The PDK used here is ASAP7 with modified .lib files: the timing, capacitance and power values were changed, while the .lef, .gds and wire RC files are unchanged. All results below are for the modified .lib, and differ from what the original PDK gives.

==> src/rtl/cordic_sched_pkg.sv <==
// Shared types and constants for the CORDIC round-robin scheduler.
package cordic_sched_pkg;

  // Signed 2-bit mode encoding understood by the CORDIC core.
  localparam logic [1:0] HYPERBOLIC = 2'b11;
  localparam logic [1:0] LINEAR     = 2'b00;
  localparam logic [1:0] CIRCULAR   = 2'b01;

  // Wide enough for the largest supported requester count (8).
  localparam int TAG_ID_W = 3;

  typedef enum logic [1:0] {
    RUN,
    DRAIN,
    DRAINED
  } sched_state_t;

  // One delay-line entry: marks an operation in flight and its owner.
  typedef struct packed {
    logic                valid;
    logic [TAG_ID_W-1:0] id;
  } tag_t;

endpackage

==> src/rtl/cordic_rr_scheduler_rr_arbiter.sv <==
// Combinational round-robin arbiter: the search starts at i_ptr and wraps
// modulo N, returning a one-hot grant for the first active request.
module rr_arbiter #(
  parameter int N  = 4,
  parameter int PW = $clog2(N)
) (
  input  logic [N-1:0]  i_req,
  input  logic [PW-1:0] i_ptr,
  output logic [N-1:0]  o_gnt,
  output logic          o_any
);

  logic w_found;

  // Pick the first requester at or after the pointer, wrapping around.
  always_comb begin
    // NOTE: every output of a combinational block gets a default first, so no path leaves it unassigned and no latch is inferred.
    o_gnt   = '0;
    w_found = 1'b0;
    for (int k = 0; k < N; k++) begin
      for (int j = 0; j < N; j++) begin
        if (!w_found && i_req[j] && (j == (int'(i_ptr) + k) % N)) begin
          o_gnt[j] = 1'b1;
          w_found  = 1'b1;
        end
      end
    end
  end

  assign o_any = |i_req;

endmodule

==> src/rtl/cordic_rr_scheduler.sv <==
// Round-robin scheduler sharing one fixed-latency pipelined CORDIC core
// among N_REQ requesters. An ID delay line matched to the core latency
// routes each result back to its issuer; a drain FSM quiesces the core.
// Optional build macro: CORDIC_SCHED_STATS_EN adds per-requester 16-bit
// saturating issue counters (o_issue_cnt) with a synchronous clear.
module cordic_rr_scheduler
  import cordic_sched_pkg::*;
#(
  parameter  int N_REQ        = 4,
  parameter  int BITS         = 33,
  parameter  int CORE_LATENCY = 13,
  localparam int ID_W         = $clog2(N_REQ)
) (
  input  logic                  i_clk,
  input  logic                  i_rst_n,
  input  logic [N_REQ-1:0]      i_req,
  input  logic [N_REQ*BITS-1:0] i_x,
  input  logic [N_REQ*BITS-1:0] i_y,
  input  logic [N_REQ*BITS-1:0] i_z,
  input  logic [N_REQ*2-1:0]    i_mode,
  input  logic [N_REQ-1:0]      i_rot_en,
  output logic [N_REQ-1:0]      o_gnt,
  output logic                  o_core_ready,
  output logic [BITS-1:0]       o_core_x,
  output logic [BITS-1:0]       o_core_y,
  output logic [BITS-1:0]       o_core_z,
  output logic [1:0]            o_core_mode,
  output logic                  o_core_rot_en,
  input  logic                  i_core_valid,
  input  logic [BITS-1:0]       i_core_x,
  input  logic [BITS-1:0]       i_core_y,
  input  logic [BITS-1:0]       i_core_z,
  output logic [N_REQ-1:0]      o_res_valid,
  output logic [BITS-1:0]       o_res_x,
  output logic [BITS-1:0]       o_res_y,
  output logic [BITS-1:0]       o_res_z,
  output logic [ID_W-1:0]       o_res_id,
  input  logic                  i_drain,
  output logic                  o_idle,
  output logic                  o_err
`ifdef CORDIC_SCHED_STATS_EN
  ,
  output logic [N_REQ*16-1:0]   o_issue_cnt,
  input  logic                  i_stats_clr
`endif
);

  localparam int CNT_W = $clog2(CORE_LATENCY + 2) + 1;

  sched_state_t           r_state, w_state_next;
  logic [ID_W-1:0]        r_ptr;
  logic [N_REQ-1:0]       w_arb_gnt, w_gnt;
  logic                   w_arb_any, w_grant_en, w_issue;
  logic [ID_W-1:0]        w_gnt_idx;
  logic [BITS-1:0]        w_sel_x, w_sel_y, w_sel_z;
  logic [1:0]             w_sel_mode;
  logic                   w_sel_rot;
  tag_t                   r_tag [CORE_LATENCY+1];
  tag_t                   w_tail;
  logic [CNT_W-1:0]       r_inflight;
  logic [N_REQ-1:0]       w_tail_onehot;

  rr_arbiter #(.N(N_REQ), .PW(ID_W)) u_arb (
    .i_req (i_req),
    .i_ptr (r_ptr),
    .o_gnt (w_arb_gnt),
    .o_any (w_arb_any)
  );

  // Grants are only given while running; reset forces them low at once.
  assign w_gnt   = w_grant_en ? w_arb_gnt : '0;
  assign w_issue = w_grant_en & w_arb_any;
  assign o_gnt   = w_gnt;

  // Select the granted slot's operands and encode its index.
  always_comb begin
    w_gnt_idx  = '0;
    w_sel_x    = '0;
    w_sel_y    = '0;
    w_sel_z    = '0;
    w_sel_mode = '0;
    w_sel_rot  = 1'b0;
    for (int k = 0; k < N_REQ; k++) begin
      if (w_arb_gnt[k]) begin
        w_gnt_idx  = ID_W'(k);
        w_sel_x    = i_x[k*BITS +: BITS];
        w_sel_y    = i_y[k*BITS +: BITS];
        w_sel_z    = i_z[k*BITS +: BITS];
        w_sel_mode = i_mode[k*2 +: 2];
        w_sel_rot  = i_rot_en[k];
      end
    end
  end

  // Round-robin pointer moves past the winner only when a grant occurs.
  always_ff @(posedge i_clk or negedge i_rst_n) begin
    if (!i_rst_n) begin
      r_ptr <= '0;
    end else if (w_issue) begin
      // NOTE: sequential state uses non-blocking assignments so every register samples pre-edge values.
      r_ptr <= (w_gnt_idx == ID_W'(N_REQ - 1)) ? '0 : w_gnt_idx + 1'b1;
    end
  end

  // Issue register: strobe for one cycle, operands hold between issues.
  always_ff @(posedge i_clk or negedge i_rst_n) begin
    if (!i_rst_n) begin
      o_core_ready  <= 1'b0;
      o_core_x      <= '0;
      o_core_y      <= '0;
      o_core_z      <= '0;
      o_core_mode   <= '0;
      o_core_rot_en <= 1'b0;
    end else begin
      o_core_ready <= w_issue;
      if (w_issue) begin
        o_core_x      <= w_sel_x;
        o_core_y      <= w_sel_y;
        o_core_z      <= w_sel_z;
        o_core_mode   <= w_sel_mode;
        o_core_rot_en <= w_sel_rot;
      end
    end
  end

  // Tag delay line: stage 0 is loaded alongside the issue strobe, so the
  // tail lines up with the cycle the core raises its valid.
  always_ff @(posedge i_clk or negedge i_rst_n) begin
    if (!i_rst_n) begin
      // NOTE: this delay line is cleared on reset because stale valid bits would misroute results; plain data arrays need no reset.
      for (int i = 0; i <= CORE_LATENCY; i++) r_tag[i] <= '0;
    end else begin
      r_tag[0] <= '{valid: w_issue, id: TAG_ID_W'(w_gnt_idx)};
      for (int i = 1; i <= CORE_LATENCY; i++) r_tag[i] <= r_tag[i-1];
    end
  end

  assign w_tail = r_tag[CORE_LATENCY];

  // Decode the tail owner into a one-hot result strobe.
  always_comb begin
    w_tail_onehot = '0;
    for (int k = 0; k < N_REQ; k++) begin
      if (w_tail.id == TAG_ID_W'(k)) w_tail_onehot[k] = 1'b1;
    end
  end

  // Registered result bus; a tag/valid disagreement raises a sticky error.
  always_ff @(posedge i_clk or negedge i_rst_n) begin
    if (!i_rst_n) begin
      o_res_valid <= '0;
      o_res_x     <= '0;
      o_res_y     <= '0;
      o_res_z     <= '0;
      o_res_id    <= '0;
      o_err       <= 1'b0;
    end else begin
      o_res_valid <= (w_tail.valid && i_core_valid) ? w_tail_onehot : '0;
      if (w_tail.valid && i_core_valid) begin
        o_res_x  <= i_core_x;
        o_res_y  <= i_core_y;
        o_res_z  <= i_core_z;
        o_res_id <= w_tail.id[ID_W-1:0];
      end
      if (w_tail.valid != i_core_valid) o_err <= 1'b1;
    end
  end

  // In-flight count: issues add one, retirements at the tail subtract one.
  always_ff @(posedge i_clk or negedge i_rst_n) begin
    if (!i_rst_n) begin
      r_inflight <= '0;
    end else begin
      unique case ({o_core_ready, w_tail.valid})
        2'b10:   r_inflight <= r_inflight + 1'b1;
        2'b01:   r_inflight <= r_inflight - 1'b1;
        default: r_inflight <= r_inflight;
      endcase
    end
  end

  // Drain FSM state register.
  always_ff @(posedge i_clk or negedge i_rst_n) begin
    if (!i_rst_n) r_state <= RUN;
    else          r_state <= w_state_next;
  end

  // Drain FSM next state and outputs.
  always_comb begin
    w_state_next = r_state;
    w_grant_en   = 1'b0;
    o_idle       = 1'b0;
    unique case (r_state)
      RUN: begin
        w_grant_en = i_rst_n;
        if (i_drain) w_state_next = DRAIN;
      end
      DRAIN: begin
        if (!i_drain)                                    w_state_next = RUN;
        else if (r_inflight == '0 && !o_core_ready)      w_state_next = DRAINED;
      end
      DRAINED: begin
        o_idle = 1'b1;
        if (!i_drain) w_state_next = RUN;
      end
      default: w_state_next = RUN;
    endcase
  end

`ifdef CORDIC_SCHED_STATS_EN
  logic [15:0] r_issue_cnt [N_REQ];

  // Per-requester saturating issue counters; clear wins over increment.
  always_ff @(posedge i_clk or negedge i_rst_n) begin
    if (!i_rst_n) begin
      for (int k = 0; k < N_REQ; k++) r_issue_cnt[k] <= '0;
    end else begin
      for (int k = 0; k < N_REQ; k++) begin
        if (i_stats_clr)                                 r_issue_cnt[k] <= '0;
        else if (w_gnt[k] && r_issue_cnt[k] != 16'hFFFF) r_issue_cnt[k] <= r_issue_cnt[k] + 16'd1;
      end
    end
  end

  // Flatten the counters onto the output bus.
  always_comb begin
    o_issue_cnt = '0;
    for (int k = 0; k < N_REQ; k++) o_issue_cnt[k*16 +: 16] = r_issue_cnt[k];
  end
`endif

endmodule

==> config.mk <==
export PLATFORM = asap7
export DESIGN_NAME = cordic_rr_scheduler
export DESIGN_NICKNAME = d
export VERILOG_FILES = /design/src/rtl/cordic_sched_pkg.sv /design/src/rtl/cordic_rr_scheduler_rr_arbiter.sv /design/src/rtl/cordic_rr_scheduler.sv
export SDC_FILE = /design/constraint.sdc
export NUM_CORES = 1
export LEC_CHECK = 0
export BC_NLDM_LIB_FILES = /design/modified/asap7sc7p5t_AO_RVT_FF_nldm_211120.lib /design/modified/asap7sc7p5t_INVBUF_RVT_FF_nldm_220122.lib /design/modified/asap7sc7p5t_OA_RVT_FF_nldm_211120.lib /design/modified/asap7sc7p5t_SIMPLE_RVT_FF_nldm_211120.lib /design/modified/asap7sc7p5t_SEQ_RVT_FF_nldm_220123.lib
export BUFFER_PORTS_ARGS = -buffer_cell BUFx2_ASAP7_75t_R
export CORE_AREA = 1.2 1.2 24.1 24.3
export CORNER = BC
export CTS_CLUSTER_SIZE = 16
export DETAILED_ROUTE_END_ITERATION = 10
export DIE_AREA = 0 0 25.3 25.5
export PLACE_DENSITY = 0.73
export SLEW_MARGIN = 20
export SYNTH_ARGS = -nofsm -noshare
export SYNTH_HDL_FRONTEND = slang
export SYNTH_SLANG_ARGS = --single-unit
==> constraint.sdc <==
# times in ps, capacitances in fF
create_clock -name i_clk -period 325 [get_ports i_clk]
set_input_delay 32.5 -clock i_clk [delete_from_list [all_inputs] [get_ports i_clk]]
set_output_delay 32.5 -clock i_clk [all_outputs]
set_load 2 [all_outputs]
==> asap7_excerpts/config.mk <==
# Excerpt of asap7/config.mk
# A value set with ?= is a default, which the design's own settings replace.
export DONT_USE_CELLS          = *x1p*_ASAP7* *xp*_ASAP7*
export DONT_USE_CELLS          += SDF* ICG*
export PLACE_DENSITY ?= 0.60
export MIN_ROUTING_LAYER       ?= M2
export MIN_CLK_ROUTING_LAYER   ?= M4
export MAX_ROUTING_LAYER       ?= M7
==> asap7_excerpts/tech.lef <==
# Excerpt of asap7/lef/asap7_tech_1x_201209.lef
LAYER M2
  TYPE ROUTING ;
  DIRECTION HORIZONTAL ;
  WIDTH 0.018 ;
  PITCH 0.045 0.036 ;
END M2
LAYER M3
  TYPE ROUTING ;
  DIRECTION VERTICAL ;
  PITCH 0.036 ;
  WIDTH 0.018 ;
END M3
LAYER M4
  TYPE ROUTING ;
  DIRECTION HORIZONTAL ;
  PITCH 0.048 ;
  WIDTH 0.024 ;
END M4
LAYER M5
  TYPE ROUTING ;
  DIRECTION VERTICAL ;
  PITCH 0.048 ;
  WIDTH 0.024 ;
END M5
LAYER M6
  TYPE ROUTING ;
  DIRECTION HORIZONTAL ;
  PITCH 0.064 ;
  WIDTH 0.032 ;
END M6
LAYER M7
  TYPE ROUTING ;
  DIRECTION VERTICAL ;
  PITCH 0.064 ;
  WIDTH 0.032 ;
  TYPE ROUTING ;
  DIRECTION VERTICAL ;
END M7
# Excerpt of asap7/lef/asap7sc7p5t_28_R_1x_220121a.lef
SITE asap7sc7p5t
  CLASS CORE ;
  SIZE 0.054 BY 0.270 ;
END asap7sc7p5t
==> asap7_excerpts/setRC.tcl <==
# Excerpt of asap7/setRC.tcl
# kohm/um and fF/um, for estimates until the routed wires are extracted.
set_layer_rc -layer M2 -resistance 4.62311E-02 -capacitance 1.84542E-01
set_layer_rc -layer M3 -resistance 3.63251E-02 -capacitance 1.53955E-01
set_layer_rc -layer M4 -resistance 2.03083E-02 -capacitance 1.89434E-01
set_layer_rc -layer M5 -resistance 1.93005E-02 -capacitance 1.71593E-01
set_layer_rc -layer M6 -resistance 1.18619E-02 -capacitance 1.76146E-01
set_layer_rc -layer M7 -resistance 1.25311E-02 -capacitance 1.47030E-01
set_wire_rc -signal -resistance 3.23151E-02 -capacitance 1.73323E-01
set_wire_rc -clock -resistance 5.13971E-02 -capacitance 1.44549E-01
==> asap7_excerpts/modified/cells.lib <==
/* Modified .lib (not the original ASAP7 values) */
/* An excerpt, not the whole library; the values are the modified ones that the flow read. Cells:
   for some kinds of gate, the type with the most instances after synthesis of run 1. Some cells of
   the worst setup path after synthesis of run 1 are included. Delay tables are given for some arcs
   of that path, cut to the rows and columns near its slews and loads. Where several tables fit an
   arc's edges, the slowest sets its delay; tables that set no delay on this path are left out.
   Further tables are examples, with their first few index points only. Units and nominal
   conditions, the same in each file, are given once. Everything else is left out. */
/* /design/modified/asap7sc7p5t_AO_RVT_FF_nldm_211120.lib (modified) */
library (asap7sc7p5t_AO_RVT_FF_nldm_211120) {
  delay_model : table_lookup;
  capacitive_load_unit (1,ff);
  leakage_power_unit : "1pW";
  time_unit : "1ps";
  voltage_unit : "1V";
  input_threshold_pct_fall : 50;
  input_threshold_pct_rise : 50;
  nom_voltage : 0.77;
  output_threshold_pct_fall : 50;
  output_threshold_pct_rise : 50;
  slew_lower_threshold_pct_fall : 10;
  slew_lower_threshold_pct_rise : 10;
  slew_upper_threshold_pct_fall : 90;
  slew_upper_threshold_pct_rise : 90;
  lu_table_template (delay_template_7x7_x1) {
    variable_1 : input_net_transition;
    variable_2 : total_output_net_capacitance;
  }
  power_lut_template (power_template_7x7_x1) {
    variable_1 : input_transition_time;
    variable_2 : total_output_net_capacitance;
  }
  cell (AO21x1_ASAP7_75t_R) {
    area : 0.08748;
    leakage_power () {
      value : 36.9068;
    }
    pin (Y) {
      direction : output;
      function : "(A1 * A2) + (B)";
      timing () {
        related_pin : "A1";
        timing_sense : positive_unate;
        timing_type : combinational;
        cell_rise (delay_template_7x7_x1) {
          index_1 ("5, 10, 20");
          index_2 ("0.72, 1.44, 2.88");
          values ( \
            "11.6902, 13.8468, 17.7096", \
            "12.5226, 14.6827, 18.5404", \
            "13.9008, 16.1004, 19.9991" \
          );
        }
      }
      internal_power () {
        related_pin : "B";
        when : "(!A1 * !A2)";
        rise_power (power_template_7x7_x1) {
          index_1 ("5, 10");
          index_2 ("0.72, 1.44, 2.88");
          values ( \
            "0.159441, 0.166941, 0.173446", \
            "0.151785, 0.157957, 0.16469" \
          );
        }
      }
    }
    pin (A1) {
      direction : input;
      capacitance : 0.533207;
      rise_capacitance : 0.533207;
      fall_capacitance : 0.525973;
    }
    pin (A2) {
      direction : input;
      capacitance : 0.545389;
      rise_capacitance : 0.545389;
      fall_capacitance : 0.545241;
    }
    pin (B) {
      direction : input;
      capacitance : 0.545638;
      rise_capacitance : 0.539063;
      fall_capacitance : 0.545638;
    }
  }
}
/* /design/modified/asap7sc7p5t_INVBUF_RVT_FF_nldm_220122.lib (modified) */
library (asap7sc7p5t_INVBUF_RVT_FF_nldm_211120) {
  lu_table_template (delay_template_7x7_x1) {
    variable_1 : input_net_transition;
    variable_2 : total_output_net_capacitance;
  }
  cell (BUFx2_ASAP7_75t_R) {
    area : 0.0729;
    leakage_power () {
      value : 58.2757;
    }
    pin (Y) {
      direction : output;
      function : "A";
      timing () {
        related_pin : "A";
        timing_sense : positive_unate;
        timing_type : combinational;
        cell_rise (delay_template_7x7_x1) {
          index_1 ("5, 10");
          index_2 ("1.44, 2.88");
          values ( \
            "12.7047, 14.9943", \
            "14.2312, 16.5151" \
          );
        }
      }
    }
    pin (A) {
      direction : input;
      capacitance : 0.519338;
      rise_capacitance : 0.519338;
      fall_capacitance : 0.519035;
    }
  }
  cell (INVx1_ASAP7_75t_R) {
    area : 0.04374;
    leakage_power () {
      value : 29.0284;
    }
    pin (Y) {
      direction : output;
      function : "!A";
      timing () {
        related_pin : "A";
        timing_sense : negative_unate;
        timing_type : combinational;
        cell_rise (delay_template_7x7_x1) {
          index_1 ("10, 20, 40");
          index_2 ("1.44, 2.88, 5.76");
          values ( \
            "14.3868, 20.6446, 33.108", \
            "18.9495, 26.3619, 38.8318", \
            "25.2334, 35.1627, 50.1981" \
          );
        }
      }
    }
    pin (A) {
      direction : input;
      capacitance : 0.868319;
      rise_capacitance : 0.868271;
      fall_capacitance : 0.868319;
    }
  }
}
/* /design/modified/asap7sc7p5t_OA_RVT_FF_nldm_211120.lib (modified) */
library (asap7sc7p5t_OA_RVT_FF_nldm_211120) {
  lu_table_template (delay_template_7x7_x1) {
    variable_1 : input_net_transition;
    variable_2 : total_output_net_capacitance;
  }
  power_lut_template (power_template_7x7_x1) {
    variable_1 : input_transition_time;
    variable_2 : total_output_net_capacitance;
  }
  cell (OA22x2_ASAP7_75t_R) {
    area : 0.1458;
    leakage_power () {
      value : 100.281;
    }
    pin (Y) {
      direction : output;
      function : "(A1 * B1) + (A1 * B2) + (A2 * B1) + (A2 * B2)";
      timing () {
        related_pin : "A1";
        timing_sense : positive_unate;
        timing_type : combinational;
        cell_rise (delay_template_7x7_x1) {
          index_1 ("5, 10");
          index_2 ("1.44, 2.88");
          values ( \
            "22.303, 25.6686", \
            "24.0762, 27.4793" \
          );
        }
      }
      internal_power () {
        related_pin : "B2";
        when : "(!A1 * A2 * !B1)";
        rise_power (power_template_7x7_x1) {
          index_1 ("5, 10, 20");
          index_2 ("1.44, 2.88");
          values ( \
            "0.29452, 0.307448", \
            "0.286643, 0.29906", \
            "0.279763, 0.285992" \
          );
        }
      }
    }
    pin (A1) {
      direction : input;
      capacitance : 0.69022;
      rise_capacitance : 0.681581;
      fall_capacitance : 0.69022;
    }
    pin (A2) {
      direction : input;
      capacitance : 0.734038;
      rise_capacitance : 0.733695;
      fall_capacitance : 0.734038;
    }
    pin (B1) {
      direction : input;
      capacitance : 0.636419;
      rise_capacitance : 0.636419;
      fall_capacitance : 0.63603;
    }
    pin (B2) {
      direction : input;
      capacitance : 0.698573;
      rise_capacitance : 0.698573;
      fall_capacitance : 0.691132;
    }
  }
}
/* /design/modified/asap7sc7p5t_SIMPLE_RVT_FF_nldm_211120.lib (modified) */
library (asap7sc7p5t_SIMPLE_RVT_FF_nldm_250407) {
  lu_table_template (delay_template_7x7) {
    variable_1 : input_net_transition;
    variable_2 : total_output_net_capacitance;
  }
  cell (AND3x1_ASAP7_75t_R) {
    area : 0.08748;
    cell_leakage_power : 28.3722;
    leakage_power () {
      value : 28.3722;
    }
    pin (Y) {
      direction : output;
      function : "(A * B * C)";
      timing () {
        related_pin : "A";
        timing_sense : positive_unate;
        timing_type : combinational;
        cell_rise (delay_template_7x7) {
          index_1 ("5, 10, 20");
          index_2 ("0.72, 1.44, 2.88");
          values ( \
            "20.524, 23.8597, 29.5556", \
            "22.1603, 25.4774, 31.1644", \
            "25.4036, 28.7382, 34.4431" \
          );
        }
      }
    }
    pin (A) {
      direction : input;
      capacitance : 0.731721;
      rise_capacitance : 0.730713;
      fall_capacitance : 0.731721;
    }
    pin (B) {
      direction : input;
      capacitance : 0.685941;
      rise_capacitance : 0.685941;
      fall_capacitance : 0.673429;
    }
    pin (C) {
      direction : input;
      capacitance : 0.722867;
      rise_capacitance : 0.722867;
      fall_capacitance : 0.709495;
    }
  }
  cell (FAx1_ASAP7_75t_R) {
    area : 0.20412;
    cell_leakage_power : 95.9838;
    leakage_power () {
      value : 95.9838;
    }
    pin (CON) {
      direction : output;
      function : "(!A * !B) + (!A * !CI) + (!B * !CI)";
      timing () {
        related_pin : "CI";
        timing_sense : negative_unate;
        timing_type : combinational;
        when : "(!A * B)";
        cell_rise (delay_template_7x7) {
          index_1 ("20, 40, 80");
          index_2 ("1.44, 2.88");
          values ( \
            "35.8696, 48.3885", \
            "45.5389, 58.8024", \
            "59.1258, 76.2923" \
          );
        }
      }
    }
    pin (SN) {
      direction : output;
      function : "(A * B * !CI) + (A * !B * CI) + (!A * B * CI) + (!A * !B * !CI)";
    }
    pin (A) {
      direction : input;
      capacitance : 1.83895;
      rise_capacitance : 1.83895;
      fall_capacitance : 1.83726;
    }
    pin (B) {
      direction : input;
      capacitance : 2.01778;
      rise_capacitance : 2.01484;
      fall_capacitance : 2.01778;
    }
    pin (CI) {
      direction : input;
      capacitance : 1.48616;
      rise_capacitance : 1.48414;
      fall_capacitance : 1.48616;
    }
  }
  cell (NAND2x1_ASAP7_75t_R) {
    area : 0.08748;
    cell_leakage_power : 37.9719;
    leakage_power () {
      value : 37.9719;
    }
    pin (Y) {
      direction : output;
      function : "(!A) + (!B)";
      timing () {
        related_pin : "B";
        timing_sense : negative_unate;
        timing_type : combinational;
        cell_fall (delay_template_7x7) {
          index_1 ("40, 80, 160");
          index_2 ("1.44, 2.88");
          values ( \
            "11.7868, 16.6949", \
            "14.1208, 20.7038", \
            "16.2839, 24.9726" \
          );
        }
      }
    }
    pin (A) {
      direction : input;
      capacitance : 0.981872;
      rise_capacitance : 0.981872;
      fall_capacitance : 0.951232;
    }
    pin (B) {
      direction : input;
      capacitance : 0.9833;
      rise_capacitance : 0.981835;
      fall_capacitance : 0.9833;
    }
  }
  cell (NOR2x1_ASAP7_75t_R) {
    area : 0.08748;
    cell_leakage_power : 26.6063;
    leakage_power () {
      value : 26.6063;
    }
    pin (Y) {
      direction : output;
      function : "(!A * !B)";
      timing () {
        related_pin : "A";
        timing_sense : negative_unate;
        timing_type : combinational;
        cell_rise (delay_template_7x7) {
          index_1 ("40, 80");
          index_2 ("0.72, 1.44, 2.88");
          values ( \
            "18.7949, 23.3951, 31.3357", \
            "22.7443, 28.8973, 38.993" \
          );
        }
        cell_fall (delay_template_7x7) {
          index_1 ("40, 80, 160, 320");
          index_2 ("0.72, 1.44, 2.88");
          values ( \
            "22.0399, 26.8196, 34.7361", \
            "28.7184, 34.8588, 45.3107", \
            "37.9018, 45.8359, 59.3887", \
            "50.7976, 61.1543, 78.8403" \
          );
        }
      }
    }
    pin (A) {
      direction : input;
      capacitance : 1.31822;
      rise_capacitance : 1.27383;
      fall_capacitance : 1.31822;
    }
    pin (B) {
      direction : input;
      capacitance : 1.33607;
      rise_capacitance : 1.33607;
      fall_capacitance : 1.3337;
    }
  }
  cell (OR3x1_ASAP7_75t_R) {
    area : 0.08748;
    cell_leakage_power : 61.8857;
    leakage_power () {
      value : 61.8857;
    }
    pin (Y) {
      direction : output;
      function : "(A) + (B) + (C)";
      timing () {
        related_pin : "A";
        timing_sense : positive_unate;
        timing_type : combinational;
        cell_rise (delay_template_7x7) {
          index_1 ("5, 10");
          index_2 ("0.72, 1.44, 2.88");
          values ( \
            "13.3806, 16.1686, 21.3942", \
            "15.2655, 18.057, 23.2927" \
          );
        }
      }
    }
    pin (A) {
      direction : input;
      capacitance : 0.830193;
      rise_capacitance : 0.830193;
      fall_capacitance : 0.828633;
    }
    pin (B) {
      direction : input;
      capacitance : 0.778747;
      rise_capacitance : 0.763854;
      fall_capacitance : 0.778747;
    }
    pin (C) {
      direction : input;
      capacitance : 0.82076;
      rise_capacitance : 0.804117;
      fall_capacitance : 0.82076;
    }
  }
  cell (TIEHIx1_ASAP7_75t_R) {
    area : 0.04374;
    cell_leakage_power : 0.830252;
    leakage_power () {
      value : 0.830252;
    }
    pin (H) {
      direction : output;
      function : "1";
    }
  }
  cell (XNOR2x2_ASAP7_75t_R) {
    area : 0.16038;
    cell_leakage_power : 135.841;
    leakage_power () {
      value : 135.841;
    }
    pin (Y) {
      direction : output;
      function : "(A * B) + (!A * !B)";
      timing () {
        related_pin : "B";
        timing_sense : non_unate;
        timing_type : combinational;
        cell_rise (delay_template_7x7) {
          index_1 ("20, 40, 80");
          index_2 ("1.44, 2.88");
          values ( \
            "21.9441, 23.9823", \
            "25.1856, 27.2259", \
            "29.8667, 31.9175" \
          );
        }
      }
    }
    pin (A) {
      direction : input;
      capacitance : 1.21211;
      rise_capacitance : 1.20493;
      fall_capacitance : 1.21211;
    }
    pin (B) {
      direction : input;
      capacitance : 1.13606;
      rise_capacitance : 1.13606;
      fall_capacitance : 1.0284;
    }
  }
}
/* /design/modified/asap7sc7p5t_SEQ_RVT_FF_nldm_220123.lib (modified) */
library (asap7sc7p5t_SEQ_RVT_FF_nldm_220123) {
  lu_table_template (delay_template_7x7) {
    variable_1 : input_net_transition;
    variable_2 : total_output_net_capacitance;
  }
  power_lut_template (passive_power_template_7x1) {
    variable_1 : input_transition_time;
  }
  cell (DFFASRHQNx1_ASAP7_75t_R) {
    area : 0.37908;
    leakage_power () {
      value : 125.843;
    }
    pin (QN) {
      direction : output;
      function : "IQN";
      timing () {
        related_pin : "CLK";
        timing_sense : non_unate;
        timing_type : rising_edge;
        cell_fall (delay_template_7x7) {
          index_1 ("5, 10");
          index_2 ("2.88, 5.76");
          values ( \
            "54.7052, 65.9762", \
            "56.5046, 67.7721" \
          );
        }
      }
    }
    pin (CLK) {
      direction : input;
      capacitance : 0.578625;
      rise_capacitance : 0.578625;
      fall_capacitance : 0.578402;
      internal_power () {
        when : "(!D * !RESETN * !SETN * !QN)";
        rise_power (passive_power_template_7x1) {
          index_1 ("5, 10");
          values ( \
            "0.357915, 0.352736" \
          );
        }
      }
    }
    pin (D) {
      direction : input;
      capacitance : 0.716943;
      rise_capacitance : 0.716943;
      fall_capacitance : 0.713588;
    }
    pin (RESETN) {
      direction : input;
      capacitance : 0.923345;
      rise_capacitance : 0.923345;
      fall_capacitance : 0.920348;
    }
    pin (SETN) {
      direction : input;
      capacitance : 1.33913;
      rise_capacitance : 1.33643;
      fall_capacitance : 1.33913;
    }
    ff (IQN,IQNN) {
      clear : "!SETN";
      clocked_on : "CLK";
      next_state : "!D";
      preset : "!RESETN";
    }
  }
}
# results with the modified .lib
== Yosys cells after proc, flatten, opt, wreduce, memory -nomap -nowiden ==
Cells that the tools add are included.

* Logic and storage cells: 206
* Input port bits: 515
* Output and inout bits: 214
* Flip-flop bits (word level): 259

* Reduce and logical (&&, ||, !) cells: 62
* Add/subtract/negate cells: 6
* Eq/ne operators: 24
* Bitwise operators: 4
* Muxes and demuxes: 68

{| class="wikitable"
|+ Operators by type and width
! cell !! count
|-
| 33-bit 2-to-1 mux || 12
|-
| 32-bit zero test || 4
|-
| 1-bit 2-to-1 mux || 41
|-
| 1-bit logical AND || 33
|-
| 2-bit 2-to-1 mux || 11
|-
| 3-bit equality test (first input constant) || 6
|-
| 1-bit zero test || 16
|-
| 2-bit equality test (second input constant) || 5
|-
| 5-bit case mux with 2 select lines || 1
|-
| 2-bit by 3-bit equality test with 1-bit output (first input constant) || 3
|-
| 4-bit 2-to-1 mux || 2
|-
| 2-bit by 1-bit equality test with 1-bit output (second input constant) || 3
|-
| 2-bit case mux with 3 select lines || 1
|-
| 2-bit OR reduction || 3
|-
| 5-bit by 1-bit adder with 5-bit output (second input constant) || 1
|-
| 5-bit zero test || 1
|-
| 5-bit by 1-bit subtractor with 5-bit output (second input constant) || 1
|-
| 2-bit by 1-bit adder with 2-bit output (second input constant) || 2
|-
| 2-bit adder (second input constant) || 2
|-
| 2-bit equality test (first input constant) || 2
|-
| 2-bit inequality test (second input constant) || 2
|-
| 4-bit OR reduction || 1
|-
| 1-bit bitwise AND (first input constant) || 3
|-
| 3-bit zero test || 1
|-
| other kinds (7) || 7
|}

== Longest topological paths before layout ==
Gate-level depths: netlist of run 1.

* Depth in word-level cells: 66
* Mapped depth: 8
* Mapped depth without buffers: 6

== By module ==
From an unflattened synthesis of run 1, not the netlist that was laid out.

* Cell total of the unflattened synthesis: 1,305
* Area, all modules: 192.019 µm²

{| class="wikitable"
|+ Modules (own cells, without submodules)
! module !! area an instance (µm²) !! times used !! cells an instance !! seq. area each (µm²)
|-
| cordic_rr_scheduler || 189.103 || 1 || 1,280 || 98.182
|-
| rr_arbiter || 2.916 || 1 || 25 || 0.000
|}

== Worst setup path after synthesis of run 1 ==
Ideal clock, no wire load.

* Path kind: register to register
* Start: register r_tag[3] in the netlist's numbering
* End: register r_inflight[2]
* Slack: 57.9 ps
* Data arrival time: 250.0 ps
* Setup time: 17.1 ps
* Period minus slack after synthesis: 267.1 ps
* Required time: 307.9 ps
* Path buffers: 0
* Stages on the path, launching flop included: 7
* Path through: DFFASRHQNx1 > INVx1 > NAND2x1 > FAx1 > NOR2x1 > NOR2x1 > XNOR2x2

* Longest elaborated chain between the ends: 2
* Elaborated cells on any way between the ends: 4
* Classes of those cells: eq/ne (2); mux (1); reduce/logical (1)

{| class="wikitable"
|+ Ends and longest elaborated chain
! what !! RTL line !! source
|-
| from (decl) || cordic_rr_scheduler.sv:58 || <nowiki>tag_t r_tag [CORE_LATENCY+1];</nowiki>
|-
| 2-bit by 1-bit equality test with 1-bit output / 2-bit equality test (equally long branches) || cordic_rr_scheduler.sv:174 || <nowiki>unique case ({o_core_ready, w_tail.valid})</nowiki>
|-
| 5-bit case mux with 2 select lines / 2-bit nonzero test (equally long branches) || - ||
|-
| to (signal assigned) || cordic_rr_scheduler.sv:175 || <nowiki>2'b10: r_inflight <= r_inflight + 1'b1;</nowiki>
|-
| to (signal assigned) || cordic_rr_scheduler.sv:176 || <nowiki>2'b01: r_inflight <= r_inflight - 1'b1;</nowiki>
|-
| to (signal assigned) || cordic_rr_scheduler.sv:177 || <nowiki>default: r_inflight <= r_inflight;</nowiki>
|-
| to (decl) || cordic_rr_scheduler.sv:60 || <nowiki>logic [CNT_W-1:0] r_inflight;</nowiki>
|}

Parallel ways exist; a longest one is shown, timed or not.
A chain may end at the register's enable or synchronous reset.

== Final worst setup path of run 1 ==
* Start: register r_ptr[1]
* End: output port o_gnt[3]

* Longest elaborated chain between the ends: 64
* Elaborated cells on any way between the ends: 91
* Classes of those cells: add/sub (3); eq/ne (12); mux (20); bitwise (3); reduce/logical (53)

{| class="wikitable"
|+ Ends and longest elaborated chain
! what !! RTL line !! source
|-
| from (decl) || cordic_rr_scheduler.sv:51 || <nowiki>logic [ID_W-1:0] r_ptr;</nowiki>
|-
| from (signal assigned) || cordic_rr_scheduler.sv:101 || <nowiki>r_ptr <= (w_gnt_idx == ID_W'(N_REQ - 1)) ? '0 : w_gnt_idx + 1'b1;</nowiki>
|-
| 32-bit zero test || cordic_rr_scheduler_rr_arbiter.sv:22 || <nowiki>if (!w_found && i_req[j] && (j == (int'(i_ptr) + k) % N)) begin</nowiki>
|-
| 1-bit logical AND || cordic_rr_scheduler_rr_arbiter.sv:22 ||
|-
| 1-bit 2-to-1 mux || cordic_rr_scheduler_rr_arbiter.sv:22 ||
|-
| 1-bit zero test || cordic_rr_scheduler_rr_arbiter.sv:22 ||
|-
| 1-bit logical AND (2 in series) || cordic_rr_scheduler_rr_arbiter.sv:22 ||
|-
| 1-bit 2-to-1 mux || cordic_rr_scheduler_rr_arbiter.sv:22 ||
|-
| 1-bit zero test || cordic_rr_scheduler_rr_arbiter.sv:22 ||
|-
| 1-bit logical AND (2 in series) || cordic_rr_scheduler_rr_arbiter.sv:22 ||
|-
| [... 44 more ...] || - ||
|-
| 1-bit 2-to-1 mux || cordic_rr_scheduler_rr_arbiter.sv:22 ||
|-
| 1-bit zero test || cordic_rr_scheduler_rr_arbiter.sv:22 ||
|-
| 1-bit logical AND (2 in series) || cordic_rr_scheduler_rr_arbiter.sv:22 ||
|-
| 1-bit 2-to-1 mux || cordic_rr_scheduler_rr_arbiter.sv:22 ||
|-
| 1-bit zero test || cordic_rr_scheduler_rr_arbiter.sv:22 ||
|-
| 1-bit logical AND (2 in series) || cordic_rr_scheduler_rr_arbiter.sv:22 ||
|-
| 1-bit 2-to-1 mux (*) || cordic_rr_scheduler_rr_arbiter.sv:22 ||
|-
| 4-bit 2-to-1 mux (*) || cordic_rr_scheduler.sv:71 || <nowiki>assign w_gnt = w_grant_en ? w_arb_gnt : '0;</nowiki>
|-
| to (decl) || cordic_rr_scheduler.sv:22 || <nowiki>output logic [N_REQ-1:0] o_gnt,</nowiki>
|}

Every way passes the cells marked *; elsewhere a longest branch is shown, timed or not.

== The excerpt's cells in the synthesized netlist of run 1 ==
{| class="wikitable"
|+ Cells by type
! cell !! count !! total area (µm²)
|-
| DFFASRHQNx1 || 259 || 98.182
|-
| INVx1 || 254 || 11.110
|-
| AO21x1 || 208 || 18.196
|-
| AND3x1 || 106 || 9.273
|-
| OA22x2 || 97 || 14.143
|-
| BUFx2 || 89 || 6.488
|-
| OR3x1 || 8 || 0.700
|-
| NAND2x1 || 5 || 0.437
|-
| NOR2x1 || 5 || 0.437
|-
| XNOR2x2 || 3 || 0.481
|-
| FAx1 || 1 || 0.204
|-
| TIEHIx1 || 1 || 0.044
|-
| other types (23) || 160 || 24.932
|-
| all cells || 1,196 || 184.627
|}

== Slew, load and delay along the worst setup path after synthesis of run 1 ==
Ideal clock, no wire load.

* Path kind: register to register
* Launch clock arrival: 0.0 ps

{| class="wikitable"
|+ Arc by arc
! cell !! pins !! transitions !! input transition (ps) !! load (fF) !! cell delay (ps)
|-
| DFFASRHQNx1 || CLK to QN || rise to fall || 0.0 || 3.47 || 55.2
|-
| INVx1 || A to Y || fall to rise || 34.7 || 4.04 || 38.6
|-
| NAND2x1 || B to Y || rise to fall || 51.2 || 2.82 || 17.6
|-
| FAx1 || CI to CON || fall to rise || 23.7 || 2.69 || 48.6
|-
| NOR2x1 || A to Y || rise to fall || 80.8 || 2.81 || 45.0
|-
| NOR2x1 || A to Y || fall to rise || 52.7 || 1.14 || 23.0
|-
| XNOR2x2 || B to Y || rise to rise || 26.4 || 0.72 || 22.0
|}

* Data arrival time: 250.0 ps
* Required time: 307.9 ps
* Slack: 57.9 ps

# results with the modified .lib
==> results of run 1 <==
[routing by layer]
layer / global-route usage (%) / up-vias / share of wire (%)
M1: - / 6594 / -
M2: 24.2 / 9910 / 29
M3: 25.1 / 2065 / 47
M4: 6.73 / 465 / 17
M5: 5.09 / 4 / 7.6
M6: 0 / 0 / 0.029
M7: 0 / - / 0
[sequential cells by signal, indices dropped and copies added, names as in the netlist]
signal	flops
o_core_rot_en	1
o_res_x	33
r_ptr	2
o_core_mode	2
r_state	2
o_err	1
o_res_z	33
o_core_y	33
o_core_z	33
r_tag	42
o_res_valid	4
r_inflight	5
o_core_x	33
o_res_id	2
o_res_y	33
[placed cells by master, fill, tap and decap left out, drive strengths merged, types with 3 or more instances in the layout]
cell          n
DFFASRHQN   259
AO222        97
AND3        106
NAND2         5
INV         257
OA211         7
OA21          6
BUF        1173
NOR2          7
AND2          7
TIEHI       259
OR2           3
XNOR2         3
AO211         5
OR3           8
AO21        208
AO32          5
OA22         97
[report_power, final]
part / leakage, nW / internal, mW / switching, mW / total, mW
clock network: 4.31 / 0.766 / 0.477 / 1.24
registers: 19.9 / 2.08 / 0.213 / 2.29
logic: 59.9 / 2.11 / 1.48 / 3.59
total: 84.1 / 4.96 / 2.17 / 7.12
[worst max-delay path: stages, from the launching register on]
cell and delay, ps:
DFFASRHQNx1 61, BUFx3 21, AO21x1 13, AND2x2 26, NOR3x2 25, BUFx4f 26, AND2x2 27, BUFx2 15
[timing repair]
action                     in CTS  in global routing
resized for setup               0                  1
setup buffers                   4                  2
setup endpoints to repair       3                  2
pin swaps                       0                  1
hold endpoints to repair      243                  4
hold buffers                  386                  4
[cell type report]
type                            instances  area, um2  area share [%]
Sequential cell                       259       98.2            34.4
Timing Repair Buffer                 1152       85.7            30.0
Multi-Input combinational cell        578       67.3            23.6
Tap cell                              170       4.96            1.74
Clock buffer                           21       6.07            2.12
Inverter                              257       11.4            3.99
Clock inverter                          2      0.642           0.225
Tie cell                              259       11.3            3.97
[worst max path at each step]
stage / start / endpoint / slack [ps] / depth (start not counted)
after floorplan: r_tag[3] / r_inflight[2] / 58 / 6
after global placement: r_ptr[0] / o_core_z[31] / 49 / 6
after detailed placement: r_ptr[1] / o_gnt[3] / 46 / 6
after CTS: r_ptr[1] / o_gnt[3] / 5 / 7
after global routing: r_ptr[1] / o_gnt[3] / 0.7 / 7
final: r_ptr[1] / o_gnt[3] / 9 / 7
[cell families (layout without fill, tap and decap cells)]
| kind of cell | count (synthesis) | after routing | synth area share [%] |
|---|---|---|---|
| AOI/OAI and AO/OA | 432 | 432 | 28.9 |
| xor gates and xnor gates | 5 | 5 | 0.434 |
| adders and majority gates | 1 | 1 | 0.111 |
| buffers and inverters | 358 | 1432 | 10.4 |
| DFF | 259 | 259 | 53.2 |
| other | 1 | 259 | 0.0237 |
| and+or+nand+nor | 140 | 140 | 6.89 |
[metrics by stage]
| stage | total power [mW] | worst slack [ps] | std cells | instance area, um2 | util, % |
|---|---|---|---|---|---|
| 6_report | 7.12 | 8.51 | 2698 | 286 | 54.5 |
| 5_1_grt | 7.30 | 0.654 | 2698 | 286 | 54.5 |
| 4_1_cts | 7.09 | 4.98 | 2690 | 284 | 54.3 |
| 3_5_place_dp | 5.44 | 46.0 | 2277 | 249 | 47.5 |
| 3_3_place_gp | 5.41 | 48.9 | 2277 | 249 | 47.5 |
| 2_1_floorplan | 4.36 | 57.9 | 1454 | 196 | - |
==> results.json, run 1 <==
{
  "fin_crit_sh_pct": 97.4,
  "drt_first_iter_violations": 441,
  "worst_ep_arrival_time_ps": 284,
  "power_per_cell_area_mw_per_mm2": 24900,
  "critPathKind": "register to output pin",
  "rsz0062_at_grt": "false",
  "wl_m3_um": 3270,
  "power.static_leakage_nw": 84.1,
  "cts.reportedPaths.clkPinSlew_ps": 12,
  "route.layer.m2.wl_um": 2000,
  "slew_at_the_pin_with_the_worst_max_slew_slack_ps": 260,
  "grt_pass1_wl_um": 10200,
  "synthTopCellsByArea": "DFFASRHQNx1 53%, AO21x1 9.9%, AO222x2 9.2%, OA22x2 7.7%, INVx1 6.0%",
  "max_freq_mhz": 3160,
  "r2r_startpoint": "r_ptr[1]",
  "insertion_delay_ps": 68,
  "synth_largest_area_cell": "DFFASRHQNx1",
  "detailedRoute.firstPassIterationCount": 4,
  "dr_wl_m4_um": 1180,
  "drcViolationCount": 0,
  "hold_slack_ps": 4.33,
  "worst_r2r_endpoint": "o_core_y[10]",
  "nNetsFinal": 3043,
  "yosysTopAreaCellShare_pct": 53.2,
  "synthesized_area_per_cell_um2": 0.154,
  "layout-area-overhead-vs-synth_pct": 54.7,
  "vdd.ir_drop.worst_v": 0.00673,
  "hold_end": "o_core_z[24]",
  "skew_ps": 7.76,
  "n_diodes": 0,
  "portBuffers": 728,
  "via_per_inst": 7.06,
  "die_width_um": 25.3,
  "cp-end-kind": "output pin",
  "finalSetupViolCount": 0,
  "floorplan.core_area_um2": 524,
  "slew_headroom_pct": 18.7,
  "hold_depth": 3,
  "number_of_hold_violations_in_the_final_report": 0,
  "synth_flop_cell": "DFFASRHQNx1",
  "total_cts_buffers": 20,
  "root_buffer": "BUFx8",
  "ctsLongestPathBuffers": 3,
  "avgRoutedWirePerCell_um": 2.58,
  "place_hpwl_um": 5140,
  "setup_tns_ps": 0,
  "floorplan.die.height_um": 25.5,
  "mappedNetlistArea_um2": 185,
  "crit_required_ps": 293,
  "die_area_um2": 645,
  "synth-warning-count": 1,
  "maxCapViolCount": 0,
  "route.final.wire_length_um": 6970,
  "io-pin-count": 729,
  "post-route-min-period_ps": 316,
  "n_fill_cell": 2387,
  "clock_tree_from_tritoncts": "done",
  "synthMostInstantiatedCell": "DFFASRHQNx1",
  "timing.final.max_slew_violations": 0,
  "gpl.final_weighted_congestion": 0.621,
  "outcome": "completed",
  "grt_pass1_vias": 18000,
  "reg2regPathDepth": 9,
  "grt_max_degree": 110,
  "ys_ff_latch": 259,
  "synthDistinctLibCells": 35,
  "hp-start": "i_z[24]",
  "global_route.overflow_total": 0,
  "synth_seq_area_share_pct": 53.2,
  "numClockSinks": 259,
  "dr_total_vias": 19000,
  "synth_top_cells_by_count": "259 x DFFASRHQNx1, 254 x INVx1, 208 x AO21x1",
  "starting_density_pct": 35.2,
  "floorplan.rows": 85,
  "hold_path_class": "input port to register",
  "postSynthCellCount": 1196,
  "grt_usage_pct": 12.4,
  "h-tree-depth": 1,
  "fraction_of_registers_with_async_set_or_reset_after_synthesis_pct": 100,
  "crit_path_max_fanout": 23,
  "route.antenna.remaining_nets": 0,
  "layout-drive-gt1-share_pct": 55.9,
  "timing.reg2reg.setup_slack_ps": 13,
  "critPathLaunchType": "register"
}
No activity file was read; power rests on OpenSTA's default activity.
==> inputs of run 2 (changes only) <==
--- a/config.mk
+++ b/config.mk
@@ -7,12 +7,12 @@
 export LEC_CHECK = 0
 export BC_NLDM_LIB_FILES = /design/modified/asap7sc7p5t_AO_RVT_FF_nldm_211120.lib /design/modified/asap7sc7p5t_INVBUF_RVT_FF_nldm_220122.lib /design/modified/asap7sc7p5t_OA_RVT_FF_nldm_211120.lib /design/modified/asap7sc7p5t_SIMPLE_RVT_FF_nldm_211120.lib /design/modified/asap7sc7p5t_SEQ_RVT_FF_nldm_220123.lib
 export BUFFER_PORTS_ARGS = -buffer_cell BUFx2_ASAP7_75t_R
-export CORE_AREA = 1.2 1.2 24.1 24.3
+export CORE_AREA = 1.2 1.2 23.5 23.7
 export CORNER = BC
 export CTS_CLUSTER_SIZE = 16
 export DETAILED_ROUTE_END_ITERATION = 10
-export DIE_AREA = 0 0 25.3 25.5
-export PLACE_DENSITY = 0.73
+export DIE_AREA = 0 0 24.7 24.9
+export PLACE_DENSITY = 0.75
 export SLEW_MARGIN = 20
 export SYNTH_ARGS = -nofsm -noshare
 export SYNTH_HDL_FRONTEND = slang
# results with the modified .lib
==> run 2 against run 1 <==
Against the previous run: register-to-register slack better by 9 ps; global-route usage grew 0.83 points; non-clock buffer count is 10 higher; total power is 0.33% higher; die area shrank 4.7%; critical path type unchanged; utilization increased by 3.6 points; sequential power hardly changed; worst setup slack better by 3.6 ps; via count grew 0.65%; clock power hardly changed; critical path depth down 1; cell count up 0.15%.
==> results.json, run 2 (synthesis gave the netlist of run 1 again) <==
{
  "power_per_cell_area_mw_per_mm2": 25000,
  "layout-drive-gt1-share_pct": 56.0,
  "place_hpwl_um": 5170,
  "numClockSinks": 259,
  "layout-area-overhead-vs-synth_pct": 55.0,
  "place_ws_ps": 49.8,
  "die_width_um": 24.7,
  "globalRoute.busiestLayer": "M2",
  "root_buffer": "BUFx8",
  "portBuffers": 728,
  "worst_ep_arrival_time_ps": 280,
  "drt_first_iter_violations": 425,
  "via_per_inst": 7.09,
  "reg2regPathDepth": 6,
  "grt_use_m2_pct": 25.3,
  "cp-end-kind": "output pin",
  "slew_headroom_pct": 35.1,
  "total_cts_buffers": 20,
  "drcViolationCount": 0,
  "hold_depth": 3,
  "fin_crit_sh_pct": 96.3,
  "hold_end": "o_core_y[19]",
  "grt_pass1_vias": 17900,
  "hold_path_class": "input port to register",
  "vdd.ir_drop.worst_v": 0.00996,
  "maxCapViolCount": 0,
  "critPathKind": "register to output pin",
  "h-tree-depth": 1,
  "final_cell_area_um2": 286,
  "layout.cells.most_common_list": "1122 x BUFx2, 259 x DFFASRHQNx1, 259 x TIEHIx1",
  "outcome": "completed",
  "worst_r2r_endpoint": "o_core_x[2]",
  "timing.final.max_slew_violations": 0,
  "totalPowerFinal_mw": 7.15,
  "floorplan.core_area_um2": 493,
  "use_m3_pct": 25.2,
  "floorplan.rows": 82,
  "post-route-min-period_ps": 313,
  "crit_path_max_fanout": 30,
  "critPathLaunchType": "register",
  "r2r_startpoint": "r_state[1]",
  "m4_track_demand_over_resource_in_global_routing_pct": 7.80,
  "route.layer.m2.wl_um": 1880,
  "final_common_cell": "BUFx2",
  "nNetsFinal": 3053,
  "slew_at_the_pin_with_the_worst_max_slew_slack_ps": 208,
  "grt_usage_pct": 13.3,
  "n_diodes": 0,
  "hp-start": "i_y[19]",
  "crit_required_ps": 293,
  "route.final.wire_length_um": 7180,
  "grt_max_degree": 111,
  "cts.reportedPaths.clkPinSlew_ps": 12,
  "max_freq_mhz": 3200,
  "power.static_leakage_nw": 84.6,
  "dr_total_vias": 19200,
  "number_of_hold_violations_in_the_final_report": 0,
  "clock_tree_from_tritoncts": "done",
  "global_route.overflow_total": 0,
  "post_cts_resized": 0,
  "avgRoutedWirePerCell_um": 2.66,
  "dr_wl_m4_um": 1360,
  "detailedRoute.firstPassIterationCount": 4,
  "largest_reg_flops": 42,
  "insertion_delay_ps": 67,
  "skew_ps": 5.76,
  "finalSetupViolCount": 0,
  "wl_m3_um": 3220,
  "gpl.final_weighted_congestion": 0.623,
  "place_area_um2": 249,
  "timing.reg2reg.setup_slack_ps": 22,
  "route.antenna.remaining_nets": 0,
  "starting_density_pct": 37.5,
  "die_area_um2": 615,
  "regMostFlops": "r_tag",
  "floorplan.die.height_um": 24.9,
  "finalWorstSetupSlack_ps": 12.1,
  "io-pin-count": 729,
  "grt_pass1_wl_um": 10300,
  "ctsLongestPathBuffers": 3
}
[run 2: changes by cell type in the layout (fill, tap and decap cells not counted), sizes merged]
cell  previous run  this run
INV            257       258
BUF           1173      1182
[run 2: stage by stage]
step | util (%) | std cells | hold slack (ps) | TNS (ps)
after floorplan | - | 1454 | 12.7 | 0
after global placement | 50.6 | 2271 | 32.6 | 0
final | 58.1 | 2702 | 2.62 | 0
after global routing | 58.1 | 2702 | 0.00946 | -1.07
after detailed placement | 50.6 | 2271 | 32.1 | 0
after CTS | 57.5 | 2670 | 0.0289 | 0
[run 2: worst max-delay path by stage]
stage	start	end	slack, ps	cells past startpoint
finish	r_ptr[1]	o_gnt[3]	12	6
global route	r_ptr[1]	o_gnt[3]	-1	6
CTS	r_ptr[1]	o_gnt[3]	1	6
detailed placement	r_ptr[1]	o_core_y[20]	50	6
global placement	r_ptr[1]	o_core_y[20]	57	6
floorplan	r_tag[3]	r_inflight[2]	58	6
[run 2: cell type report]
class	instances	area (um2)
clock buffer	20	5.98
clock inverter	3	0.729
fill	2143	206
inverter	257	11.4
multi-input combinational	578	67.3
sequential	259	98.2
tap	164	4.78
tie	259	11.3
timing repair buffer	1162	86.6
[run 2: worst max-delay path: stages (launching register included)]
cell and delay (ps):
DFFASRHQNx1 66, INVx4 22, NOR2x2 26, NOR3x2 21
BUFx6f 21, AND2x2 30, BUFx2 16
[run 2: repair_timing]
action	CTS	global route
hold buffers	375	20
pin swaps	0	2
endpoints found under the setup margin	1	2
endpoints found under the hold margin	242	20
setup buffers	1	10
cloned	0	0
[run 2: metal layers]
metal  up-vias  share of wire, %
M1        6614                 -
M3        2210                45
M6           0                 0
M2        9855                26
M7           -                 0
M5           2                10
M4         481                19
[run 2: power breakdown]
group | internal, mW | switching (mW) | total (mW)
registers | 2.08 | 0.216 | 2.29
clock network | 0.759 | 0.482 | 1.24
logic | 2.13 | 1.48 | 3.61
